### src/rtl/sram_bridge_pkg.sv
// Shared types and parameter-legality helpers for the CPU data-SRAM bridge.
package sram_bridge_pkg;

   localparam int LAT_W = 4;

   typedef enum logic [1:0] {
      IDLE = 2'd0,
      WAIT = 2'd1,
      DONE = 2'd2
   } bridge_state_t;

   function automatic bit rd_lat_legal(input int lat);
      return (lat >= 2) && (lat <= 15);
   endfunction

   function automatic bit wr_lat_legal(input int lat);
      return (lat >= 1) && (lat <= 15);
   endfunction

endpackage

### src/rtl/data_sram_bridge_lat_counter.sv
// Loadable down-counter; done flags the last wait cycle or a zero-length load.
module lat_counter
   import sram_bridge_pkg::*;
(
   input  logic             clk_i,
   input  logic             reset_i,
   input  logic             load_i,
   input  logic [LAT_W-1:0] load_val_i,
   input  logic             dec_i,
   output logic             done_o
);

   logic [LAT_W-1:0] count_q;
   logic [LAT_W-1:0] count_d;

   // Saturates at zero so the count never wraps.
   always_comb begin
      count_d = count_q;
      if (load_i) begin
         count_d = load_val_i;
      end else if (dec_i && (count_q != {LAT_W{1'b0}})) begin
         count_d = count_q - LAT_W'(1);
      end else begin
         count_d = count_q;
      end
   end

   always_ff @(posedge clk_i) begin
      if (reset_i) begin
         count_q <= {LAT_W{1'b0}};
      end else begin
         count_q <= count_d;
      end
   end

   assign done_o = load_i ? (load_val_i == {LAT_W{1'b0}}) : (count_q == LAT_W'(1));

endmodule

### src/rtl/data_sram_bridge.sv
// CPU data-SRAM port to 1-cycle synchronous RAM bridge with configurable
// read/write completion latency and a held read-data register.
module data_sram_bridge
   import sram_bridge_pkg::*;
#(
   parameter int ADDR_W = 32,
   parameter int DATA_W = 32,
   parameter int RD_LAT = 2,
   parameter int WR_LAT = 1,
   parameter int WR_ACK = 1
) (
   input  logic                clk_i,
   input  logic                reset_i,
   input  logic                cpu_en_i,
   input  logic [DATA_W/8-1:0] cpu_wen_i,
   input  logic [ADDR_W-1:0]   cpu_addr_i,
   input  logic [DATA_W-1:0]   cpu_wdata_i,
   output logic [DATA_W-1:0]   cpu_rdata_o,
   output logic                cpu_data_ok_o,
   output logic                ram_en_o,
   output logic [DATA_W/8-1:0] ram_wen_o,
   output logic [ADDR_W-1:0]   ram_addr_o,
   output logic [DATA_W-1:0]   ram_wdata_o,
   input  logic [DATA_W-1:0]   ram_rdata_i
);

   localparam logic [LAT_W-1:0] RD_LOAD = LAT_W'(RD_LAT - 1);
   localparam logic [LAT_W-1:0] WR_LOAD = LAT_W'(WR_LAT - 1);

   if (!rd_lat_legal(RD_LAT)) begin : g_rd_lat_bad
      $error("data_sram_bridge: RD_LAT must be in 2..15");
   end
   if (!wr_lat_legal(WR_LAT)) begin : g_wr_lat_bad
      $error("data_sram_bridge: WR_LAT must be in 1..15");
   end

   bridge_state_t     state_q, state_d;
   logic              data_ok_q, data_ok_d;
   logic              rd_cap_q, rd_cap_d;
   logic [DATA_W-1:0] rdata_q, rdata_d;

   logic             is_write_s;
   logic             accept_s;
   logic             load_s;
   logic [LAT_W-1:0] load_val_s;
   logic             cnt_done_s;

   assign is_write_s = |cpu_wen_i;
   assign accept_s   = (state_q == IDLE) && cpu_en_i && !reset_i;
   // Legacy writes finish in the accept cycle and never start a latency count.
   assign load_s     = accept_s && !(is_write_s && (WR_ACK == 0));
   assign load_val_s = is_write_s ? WR_LOAD : RD_LOAD;

   lat_counter u_lat_counter (
      .clk_i      (clk_i),
      .reset_i    (reset_i),
      .load_i     (load_s),
      .load_val_i (load_val_s),
      .dec_i      (state_q == WAIT),
      .done_o     (cnt_done_s)
   );

   always_comb begin
      state_d   = state_q;
      data_ok_d = 1'b0;
      rd_cap_d  = accept_s && !is_write_s;
      rdata_d   = rd_cap_q ? ram_rdata_i : rdata_q;
      case (state_q)
         IDLE: begin
            if (load_s) begin
               state_d = cnt_done_s ? DONE : WAIT;
            end else begin
               state_d = IDLE;
            end
         end
         WAIT: begin
            if (cnt_done_s) begin
               state_d = DONE;
            end else begin
               state_d = WAIT;
            end
         end
         DONE:    state_d = IDLE;
         default: state_d = IDLE;
      endcase
      data_ok_d = (state_d == DONE);
   end

   always_ff @(posedge clk_i) begin
      if (reset_i) begin
         state_q   <= IDLE;
         data_ok_q <= 1'b0;
         rd_cap_q  <= 1'b0;
         rdata_q   <= {DATA_W{1'b0}};
      end else begin
         state_q   <= state_d;
         data_ok_q <= data_ok_d;
         rd_cap_q  <= rd_cap_d;
         rdata_q   <= rdata_d;
      end
   end

   assign ram_en_o      = accept_s;
   assign ram_wen_o     = accept_s ? cpu_wen_i : {(DATA_W/8){1'b0}};
   assign ram_addr_o    = cpu_addr_i;
   assign ram_wdata_o   = cpu_wdata_i;
   assign cpu_rdata_o   = rdata_q;
   assign cpu_data_ok_o = data_ok_q;

endmodule

### config.mk
export PLATFORM = ihp-sg13g2
export DESIGN_NAME = data_sram_bridge
export DESIGN_NICKNAME = d
export VERILOG_FILES = /design/src/rtl/sram_bridge_pkg.sv /design/src/rtl/data_sram_bridge_lat_counter.sv /design/src/rtl/data_sram_bridge.sv
export SDC_FILE = /design/constraint.sdc
export NUM_CORES = 1
export LEC_CHECK = 0
export ABC_CLOCK_PERIOD_IN_PS = 2900
export CORE_MARGIN = 35
export CORE_UTILIZATION = 60
export DETAILED_ROUTE_END_ITERATION = 8
export DONT_BUFFER_PORTS = 1
export PLACE_DENSITY = 0.79
export SYNTH_ARGS = -nofsm -noshare
export SYNTH_HDL_FRONTEND = slang
export SYNTH_SLANG_ARGS = --single-unit
### constraint.sdc
create_clock -name clk_i -period 2.9 [get_ports clk_i]
set_clock_uncertainty 0.2 [all_clocks]
set_input_delay 0.58 -clock clk_i [delete_from_list [all_inputs] [get_ports clk_i]]
set_output_delay 0.58 -clock clk_i [all_outputs]
set_load 0.01 [all_outputs]
==> flow_summary.json, run 1 <==
{
  "min_period_over_period": 0.640,
  "die_h_um": 148,
  "n_fill_cell": 276,
  "grt_max_degree": 40,
  "hold_start": "u_lat_counter.count_q[3]",
  "antenna_found_initial": 0,
  "timing.hold.ws_ns": 0.116,
  "drv_cap": 0,
  "peakVddDrop_uv": 2340,
  "place_congestion": 0.535,
  "die_x_um": 148,
  "overflow": 0,
  "p_per_area_mw_per_mm2": 275,
  "synth.yosys.warnings": 1,
  "required_ns": 2.12,
  "power_frac_clock": 0.234,
  "ios": 205,
  "final-hold-violation-count": 0,
  "num_rows": 19,
  "portBuffers": 0,
  "max_slew.worst_pin.slew_ns": 0.234,
  "cts_setup_buffers": 0,
  "wirelength_um": 7880,
  "synth.distinct_cells": 23,
  "ff2ff_path_depth": 5,
  "worstHoldPathCells": 2,
  "first_pass_iters": 4,
  "synth_area_leaders": "dfrbpq_1, buf_1, a21oi_1",
  "cts_tree": "built",
  "clockRootBuffer": "buf_4",
  "max_slew_margin": 0.907,
  "crit_arrival_ns": 1.08,
  "drc": 0,
  "max_freq_ghz": 0.538,
  "synth-seq-cells": 39,
  "grt_util_all_layers": 0.0478,
  "yosys.area.top_type": "dfrbpq_1",
  "fin_util": 0.642,
  "place_area_mm2": 0.00345,
  "intPower_uw": 852,
  "insertion_delay_ns": 0.22,
  "cts_hold_buf": 0,
  "drv_fanout": 0,
  "clock_path_buffers": 2,
  "routedWlPerCell_um": 34.2,
  "cp_max_fo": 39,
  "fin_area_mm2": 0.00359,
  "p_comb_frac": 0.020,
  "core_area_mm2": 0.00558,
  "setup.worst_path.end_class": "output pin",
  "syn_inst": 248,
  "drive_above_1_share": 0.0565,
  "netlist_area_mm2": 0.00365,
  "synth_seq_area_share": 0.523,
  "area_growth_pct": -1.89,
  "setup_viol": 0,
  "crit_type": "input pin to output pin",
  "htree_levels": 3,
  "r2r-start": "rd_cap_q",
  "cts.sinks": 39,
  "num_tap_cells": 0,
  "p_leak_uw": 0.139,
  "post_cts_resized": 0,
  "nets": 334,
  "maxSlewViolCount": 0,
  "dp_hpwl_um": 6590,
  "syn_avg_cell_area_um2": 14.7,
  "rsz0062_at_grt": "false",
  "regToRegSetupSlack_ns": 1.71,
  "cp-start-kind": "input pin",
  "drt_iter0_markers": 89,
  "switchingPower_uw": 132,
  "seq_power_share": 0.747,
  "p_sw_frac": 0.134,
  "status": "finished, final reports clean",
  "path_clk_slew_ns": 0.04,
  "min_to": "u_lat_counter.count_q[3]",
  "ant_nets": 0,
  "mostFrequentLayoutCells": "dfrbpq_1, tiehi, a21oi_1",
  "r2r-end": "cpu_rdata_o[7]",
  "post-route-min-period_ns": 1.86,
  "synth.top_cell.area_share": 0.523,
  "diodes": 0,
  "via_per_inst": 5.87,
  "min_path_type": "register to register",
  "dieArea_mm2": 0.0219,
  "grt_pass1_vias": 1397,
  "tns_ns": 0,
  "cts_buffers": 9,
  "start_util": 0.654,
  "via_count": 1351,
  "grt_pass1_wl_um": 10900
}
-- critical path, stage by stage --
cell and delay, ns:
nand2b_2 0.11, nor3_2 0.20, and2_1 0.19
-- cells by family after synthesis --
logic type      share of synthesized area
simple gates                        0.220
buf+inv                             0.154
compound gates                      0.101
flops                               0.523
other cells                       0.00199
-- power groups by stage --
| stage | sequential [µW] | combinational (µW) | clock [µW] |
|---|---|---|---|
| 4_1_cts | 735 | 18.4 | 239 |
| 3_5_place_dp | 744 | 18.3 | 0 |
| 6_report | 735 | 19.4 | 230 |
| 3_3_place_gp | 744 | 17.5 | 0 |
| 5_1_grt | 735 | 22.2 | 255 |
| 2_1_floorplan | 743 | 48.4 | 0 |
-- area by class of cell --
type	count	area (µm²)	share of cell area
Inverter	3	16.3	0.00455
Tie cell	39	283	0.0789
Timing Repair Buffer	9	65.3	0.0182
Multi-Input combinational cell	130	1170	0.327
Sequential cell	39	1910	0.533
Clock inverter	1	5.44	0.00152
Clock buffer	9	131	0.0364
-- through the flow --
stage / worst slack, ns / power [µW] / instances
floorplan: 1.15 / 791 / 286
global placement: 1.04 / 761 / 220
detailed placement: 1.01 / 762 / 220
CTS: 1.01 / 992 / 230
global route: 0.975 / 1010 / 230
finish: 1.04 / 985 / 230
-- worst max-delay path by stage --
stage | slack [ns] | from | end
2_1_floorplan | 1.15 | reset_i | ram_wen_o[0]
3_3_place_gp | 1.04 | reset_i | ram_wen_o[2]
3_5_place_dp | 1.01 | reset_i | ram_wen_o[2]
4_1_cts | 1.01 | reset_i | ram_wen_o[2]
5_1_grt | 0.97 | reset_i | ram_wen_o[3]
6_report | 1.04 | reset_i | ram_wen_o[3]
-- sequential cells by signal, summed over array words and instances (netlist names) --
| register | cells |
|---|---|
| u_lat_counter.count_q | 4 |
| cpu_rdata_o | 32 |
| state_q | 2 |
| rd_cap_q | 1 |
-- cell usage after synthesis --
master / n
nor3_2: 1
nand4_1: 1
or3_1: 2
nand2_1: 33
nand2b_1: 33
nand3_1: 1
buf_2: 1
o21ai_1: 2
and2_1: 4
dfrbpq_1: 39
tiehi: 1
inv_1: 3
or4_1: 2
nor4_1: 1
nor2b_1: 1
or2_1: 2
nor3_1: 3
nor4_2: 1
nor2_1: 3
a21o_1: 2
a21oi_1: 36
nand2b_2: 2
buf_1: 74
-- routing by layer --
metal,wire length (µm),up-vias,GRT usage
Metal4,99,0,0.00162
Metal1,-,689,-
Metal2,4420,626,0.121
Metal5,0,-,0
Metal3,3360,36,0.0738
Power figures use the tool's default switching activity.
==> run 2, diff against run 1 <==
--- a/config.mk
+++ b/config.mk
@@ -5,12 +5,13 @@
 export SDC_FILE = /design/constraint.sdc
 export NUM_CORES = 1
 export LEC_CHECK = 0
-export ABC_CLOCK_PERIOD_IN_PS = 2900
+export ABC_AREA = 1
+export ABC_CLOCK_PERIOD_IN_PS = 1600
 export CORE_MARGIN = 35
-export CORE_UTILIZATION = 60
+export CORE_UTILIZATION = 55
 export DETAILED_ROUTE_END_ITERATION = 8
 export DONT_BUFFER_PORTS = 1
-export PLACE_DENSITY = 0.79
+export PLACE_DENSITY = 0.77
 export SYNTH_ARGS = -nofsm -noshare
 export SYNTH_HDL_FRONTEND = slang
 export SYNTH_SLANG_ARGS = --single-unit
==> constraint.sdc (replaced) <==
create_clock -name clk_i -period 1.6 [get_ports clk_i]
set_clock_uncertainty 0.2 [all_clocks]
set_input_delay 0.32 -clock clk_i [delete_from_list [all_inputs] [get_ports clk_i]]
set_output_delay 0.32 -clock clk_i [all_outputs]
set_load 0.01 [all_outputs]
==> flow_summary.json, run 2 <==
{
  "status": "finished, final reports clean",
  "ios": 205,
  "wirelength_um": 7530,
  "peakVddDrop_uv": 3100,
  "maxSlewViolCount": 0,
  "drv_cap": 0,
  "crit_arrival_ns": 0.81,
  "via_count": 1394,
  "min_period_over_period": 0.832,
  "grt_pass1_vias": 1409,
  "area_growth_pct": 10.8,
  "drv_fanout": 0,
  "synth.top_cell.area_share": 0.534,
  "largest_reg_flops": 32,
  "grt_max_degree": 9,
  "tns_ns": 0,
  "clockRootBuffer": "buf_4",
  "drive_above_1_share": 0.0599,
  "synth_flop_cell": "dfrbpq_1",
  "use_metal4": 0.00120,
  "cp-start-kind": "register",
  "overflow": 0,
  "max_slew_margin": 0.920,
  "num_rows": 20,
  "htree_levels": 3,
  "grt_pass1_wl_um": 10400,
  "dieArea_mm2": 0.0227,
  "power_frac_clock": 0.224,
  "die_h_um": 151,
  "final-hold-violation-count": 0,
  "gr-usage-metal3": 0.0756,
  "drt_iter0_markers": 84,
  "synth.distinct_cells": 19,
  "insertion_delay_ns": 0.22,
  "nets": 371,
  "netlist_area_mm2": 0.00358,
  "routedWlPerCell_um": 28.2,
  "post_cts_resized": 0,
  "num_tap_cells": 0,
  "max_freq_ghz": 0.751,
  "synth-seq-cells": 39,
  "p_per_area_mw_per_mm2": 465,
  "synth.most_common_cell": "buf_1",
  "via_per_inst": 5.22,
  "drc": 0,
  "diodes": 0,
  "synth_area_leaders": "dfrbpq_1, buf_1, a21oi_1",
  "cts_buffers": 9,
  "path_clk_slew_ns": 0.04,
  "cts_tree": "built",
  "syn_avg_cell_area_um2": 14.1,
  "place_congestion": 0.581,
  "grt_use_metal2": 0.104,
  "die_x_um": 151,
  "portBuffers": 0,
  "required_ns": 1.08,
  "post-route-min-period_ns": 1.33,
  "start_util": 0.590,
  "switchingPower_uw": 258,
  "synth_seq_area_share": 0.534,
  "mostFrequentLayoutCells": "inv_1, dfrbpq_1, tiehi",
  "p_comb_frac": 0.049,
  "core_area_mm2": 0.00606,
  "yosys.area.top_type": "dfrbpq_1",
  "fin_area_mm2": 0.00396,
  "seq_power_share": 0.727,
  "setup.worst_path.end_class": "output pin",
  "p_leak_uw": 0.153,
  "synth.yosys.warnings": 1,
  "min_path_type": "input pin to register",
  "synth_common_cells": "buf_1, inv_1, dfrbpq_1",
  "grt.busiest_layer": "Metal2",
  "cts.sinks": 39,
  "grt_util_all_layers": 0.0443,
  "setup_viol": 0,
  "dp_hpwl_um": 6170,
  "crit_type": "register to output pin",
  "intPower_uw": 1580,
  "clock_path_buffers": 2,
  "cp_max_fo": 4,
  "syn_inst": 253,
  "max_slew.worst_pin.slew_ns": 0.200,
  "antenna_found_initial": 0,
  "ant_nets": 0,
  "place_area_mm2": 0.00342,
  "rsz0062_at_grt": "false",
  "first_pass_iters": 4,
  "final_common_cell": "inv_1",
  "p_sw_frac": 0.140
}
==> run 2: changes by cell type in the layout (fill, tap and decap cells not counted), sizes merged, moves of 2 or more <==
cell	previous run	this run
nor2	3	8
o21ai	2	34
and2	4	0
or4	2	0
or3	2	0
a21o	2	0
dlygate4sd3	0	25
buf	18	24
nand2	33	11
or2	2	0
inv	4	44
nor3	4	1
nand2b	35	1
==> run 2: layout make-up <==
type / count / area, µm²
Clock buffer: 9 / 131
Clock inverter: 1 / 5.44
Fill cell: 304 / 2100
Inverter: 43 / 250
Multi-Input combinational cell: 96 / 865
Sequential cell: 39 / 1910
Tie cell: 39 / 283
Timing Repair Buffer: 40 / 517
==> run 2: power groups by stage <==
stage | logic (µW) | registers (µW) | clock network [µW]
after global placement | 49.5 | 1360 | 0
final | 91.2 | 1340 | 412
after CTS | 76.9 | 1340 | 429
after global routing | 101 | 1340 | 464
after detailed placement | 51.0 | 1360 | 0
after floorplan | 94.1 | 1350 | 0
==> run 2: through the flow <==
stage / hold WS (ns) / utilization / std cells / setup slack [ns] / total power, µW
6_report: 0.00909 / 0.654 / 267 / 0.269 / 1840
3_3_place_gp: 0.0941 / 0.564 / 232 / 0.412 / 1410
2_1_floorplan: 0.0769 / - / 291 / 0.361 / 1450
4_1_cts: 0.0000471 / 0.632 / 259 / 0.272 / 1850
5_1_grt: 0.00110 / 0.654 / 267 / 0.214 / 1900
3_5_place_dp: 0.0971 / 0.564 / 232 / 0.391 / 1410
==> run 2: logic make-up after synthesis <==
kind of cell           share of synthesized area
flip-flops                                 0.534
other                                    0.00203
AND/OR/NAND/NOR                           0.0669
buffers and inverters                      0.222
AO/OA/AOI/OAI                              0.175
==> run 2: layer usage <==
metal / vias up / wire length, µm / part of all wire
Metal5: - / 0 / 0
Metal4: 0 / 37 / 0.0049
Metal3: 16 / 3640 / 0.48
Metal2: 629 / 3850 / 0.51
Metal1: 749 / - / -
==> run 2: critical path: stages (launching register included) <==
cell and delay (ns):
dfrbpq_1 0.24, nor3_2 0.13, inv_2 0.06, nor2_1 0.16
==> run 2: timing repair <==
action                    CTS  global route
hold endpoints to repair   17             8
hold buffers               17             8
setup buffers               0             0
==> run 2: path summary, 6_finish.rpt <==
check	startpoint	endpoint	slack, ns	cells after the start
setup / recovery	state_q[1]	ram_wen_o[1]	0.27	3
hold / removal	ram_rdata_i[15]	cpu_rdata_o[15]	0.009	2
setup reg to reg	rd_cap_q	cpu_rdata_o[0]	0.46	4
hold reg to reg	u_lat_counter.count_q[3]	u_lat_counter.count_q[3]	0.11	2
==> run 3, diff against run 2 <==
--- a/config.mk
+++ b/config.mk
@@ -6,12 +6,12 @@
 export NUM_CORES = 1
 export LEC_CHECK = 0
 export ABC_AREA = 1
-export ABC_CLOCK_PERIOD_IN_PS = 1600
+export ABC_CLOCK_PERIOD_IN_PS = 1250
 export CORE_MARGIN = 35
-export CORE_UTILIZATION = 55
+export CORE_UTILIZATION = 60
 export DETAILED_ROUTE_END_ITERATION = 8
 export DONT_BUFFER_PORTS = 1
-export PLACE_DENSITY = 0.77
+export PLACE_DENSITY = 0.79
 export SYNTH_ARGS = -nofsm -noshare
 export SYNTH_HDL_FRONTEND = slang
 export SYNTH_SLANG_ARGS = --single-unit
==> constraint.sdc (replaced) <==
create_clock -name clk_i -period 1.25 [get_ports clk_i]
set_clock_uncertainty 0.2 [all_clocks]
set_input_delay 0.25 -clock clk_i [delete_from_list [all_inputs] [get_ports clk_i]]
set_output_delay 0.25 -clock clk_i [all_outputs]
set_load 0.01 [all_outputs]
==> flow_summary.json, run 3 (synthesis results as in run 2) <==
{
  "p_leak_uw": 0.118,
  "wirelength_um": 8830,
  "multi_input_area_um2": 880,
  "drv_fanout": 0,
  "peakVddDrop_uv": 4750,
  "diodes": 0,
  "status": "finished, final reports clean",
  "switchingPower_uw": 342,
  "antenna_found_initial": 0,
  "cp_max_fo": 4,
  "max_slew_margin": 0.922,
  "grt_pass1_vias": 1509,
  "min_path_type": "input pin to register",
  "layoutNonFillerInstCount": 278,
  "place_area_mm2": 0.00345,
  "num_rows": 19,
  "fin_util": 0.754,
  "grt_pass1_wl_um": 12100,
  "insertion_delay_ns": 0.22,
  "num_tap_cells": 0,
  "p_sw_frac": 0.143,
  "portBuffers": 0,
  "cts.sinks": 39,
  "power_frac_clock": 0.222,
  "place_ws_ns": 0.106,
  "routedLengthmetal2_um": 4700,
  "setup.worst_path.end_class": "output pin",
  "register_area_mm2": 0.00191,
  "seq_power_share": 0.719,
  "routedWlPerCell_um": 31.7,
  "ant_nets": 0,
  "dieArea_mm2": 0.0217,
  "drv_cap": 0,
  "p_per_area_mw_per_mm2": 574,
  "dp.cells": 234,
  "place_congestion": 0.559,
  "max_freq_ghz": 0.851,
  "max_slew.worst_pin.slew_ns": 0.196,
  "die_h_um": 147,
  "n_fill_cell": 208,
  "nets": 382,
  "crit_arrival_ns": 0.73,
  "cts_buffers": 9,
  "clockRootBuffer": "buf_4",
  "drt_iter0_markers": 130,
  "cts_setup_buffers": 0,
  "min_period_over_period": 0.940,
  "maxSlewViolCount": 0,
  "area_growth_pct": 16.2,
  "mostFrequentLayoutCells": "inv_1, tiehi, dfrbpq_1",
  "required_ns": 0.80,
  "drc": 0,
  "htree_levels": 3,
  "final_common_cell": "inv_1",
  "crit_type": "register to output pin",
  "grt_util_all_layers": 0.0531,
  "dp_hpwl_um": 6850,
  "cts_tree": "built",
  "cp-start-kind": "register",
  "p_comb_frac": 0.059,
  "intPower_uw": 2050,
  "overflow": 0,
  "path_clk_slew_ns": 0.04,
  "clock_path_buffers": 2,
  "via_count": 1551,
  "first_pass_iters": 4,
  "post-route-min-period_ns": 1.18,
  "wl_metal3_um": 3980,
  "ios": 205,
  "rsz0062_at_grt": "false",
  "tns_ns": 0,
  "fin_area_mm2": 0.00416,
  "final-hold-violation-count": 0,
  "wl_metal4_um": 148,
  "drive_above_1_share": 0.0791,
  "fin_ws_ns": 0.0746,
  "core_area_mm2": 0.00552,
  "via_per_inst": 5.58,
  "setup_viol": 0,
  "start_util": 0.649,
  "largest_reg_flops": 32,
  "grt_max_degree": 9,
  "die_x_um": 147
}
run 3: critical path: stages, from the launching register on:
cell	delay [ns]
dfrbpq_2	0.22
nor3_2	0.10
inv_2	0.08
nor2_2	0.10
run 3: worst paths after layout:
| check | from | endpoint | slack, ns | cells past startpoint |
|---|---|---|---|---|
| worst max-delay path | state_q[1] | ram_wen_o[2] | 0.07 | 3 |
| worst min-delay path | cpu_wen_i[2] | rd_cap_q | 0.08 | 4 |
| worst min register to register | u_lat_counter.count_q[3] | u_lat_counter.count_q[3] | 0.11 | 2 |
| worst max register to register | rd_cap_q | cpu_rdata_o[14] | 0.19 | 4 |
run 3: metal layers:
layer | GRT usage | vias up | share of wire
Metal5 | 0 | - | 0
Metal2 | 0.131 | 721 | 0.53
Metal3 | 0.0845 | 50 | 0.45
Metal1 | - | 780 | -
Metal4 | 0.00183 | 0 | 0.017
run 3: layout make-up:
class / instances / area share
Sequential cell: 39 / 0.460
Clock inverter: 1 / 0.00131
Tie cell: 39 / 0.0681
Timing Repair Buffer: 51 / 0.167
Clock buffer: 9 / 0.0314
Multi-Input combinational cell: 96 / 0.212
Inverter: 43 / 0.0602
run 3: power by group through the flow:
| stage | clock network [µW] | registers, µW | logic, µW |
|---|---|---|---|
| after floorplan | 0 | 1730 | 120 |
| after global placement | 0 | 1740 | 63.8 |
| after detailed placement | 0 | 1740 | 67.2 |
| after CTS | 546 | 1720 | 133 |
| after global routing | 582 | 1720 | 154 |
| final | 530 | 1720 | 141 |
run 3: what timing repair did:
action | in CTS | in global routing
endpoints found under the setup margin | 4 | 5
resized for setup | 0 | 5
pin swaps | 0 | 2
hold buffers | 34 | 0
hold endpoints to repair | 37 | 0
run 3: metrics by stage:
step	power [µW]	hold WS, ns
6_report	2390	0.0837
2_1_floorplan	1850	0.0769
5_1_grt	2450	0.0907
4_1_cts	2390	0.0574
3_5_place_dp	1800	0.103
3_3_place_gp	1800	0.0965
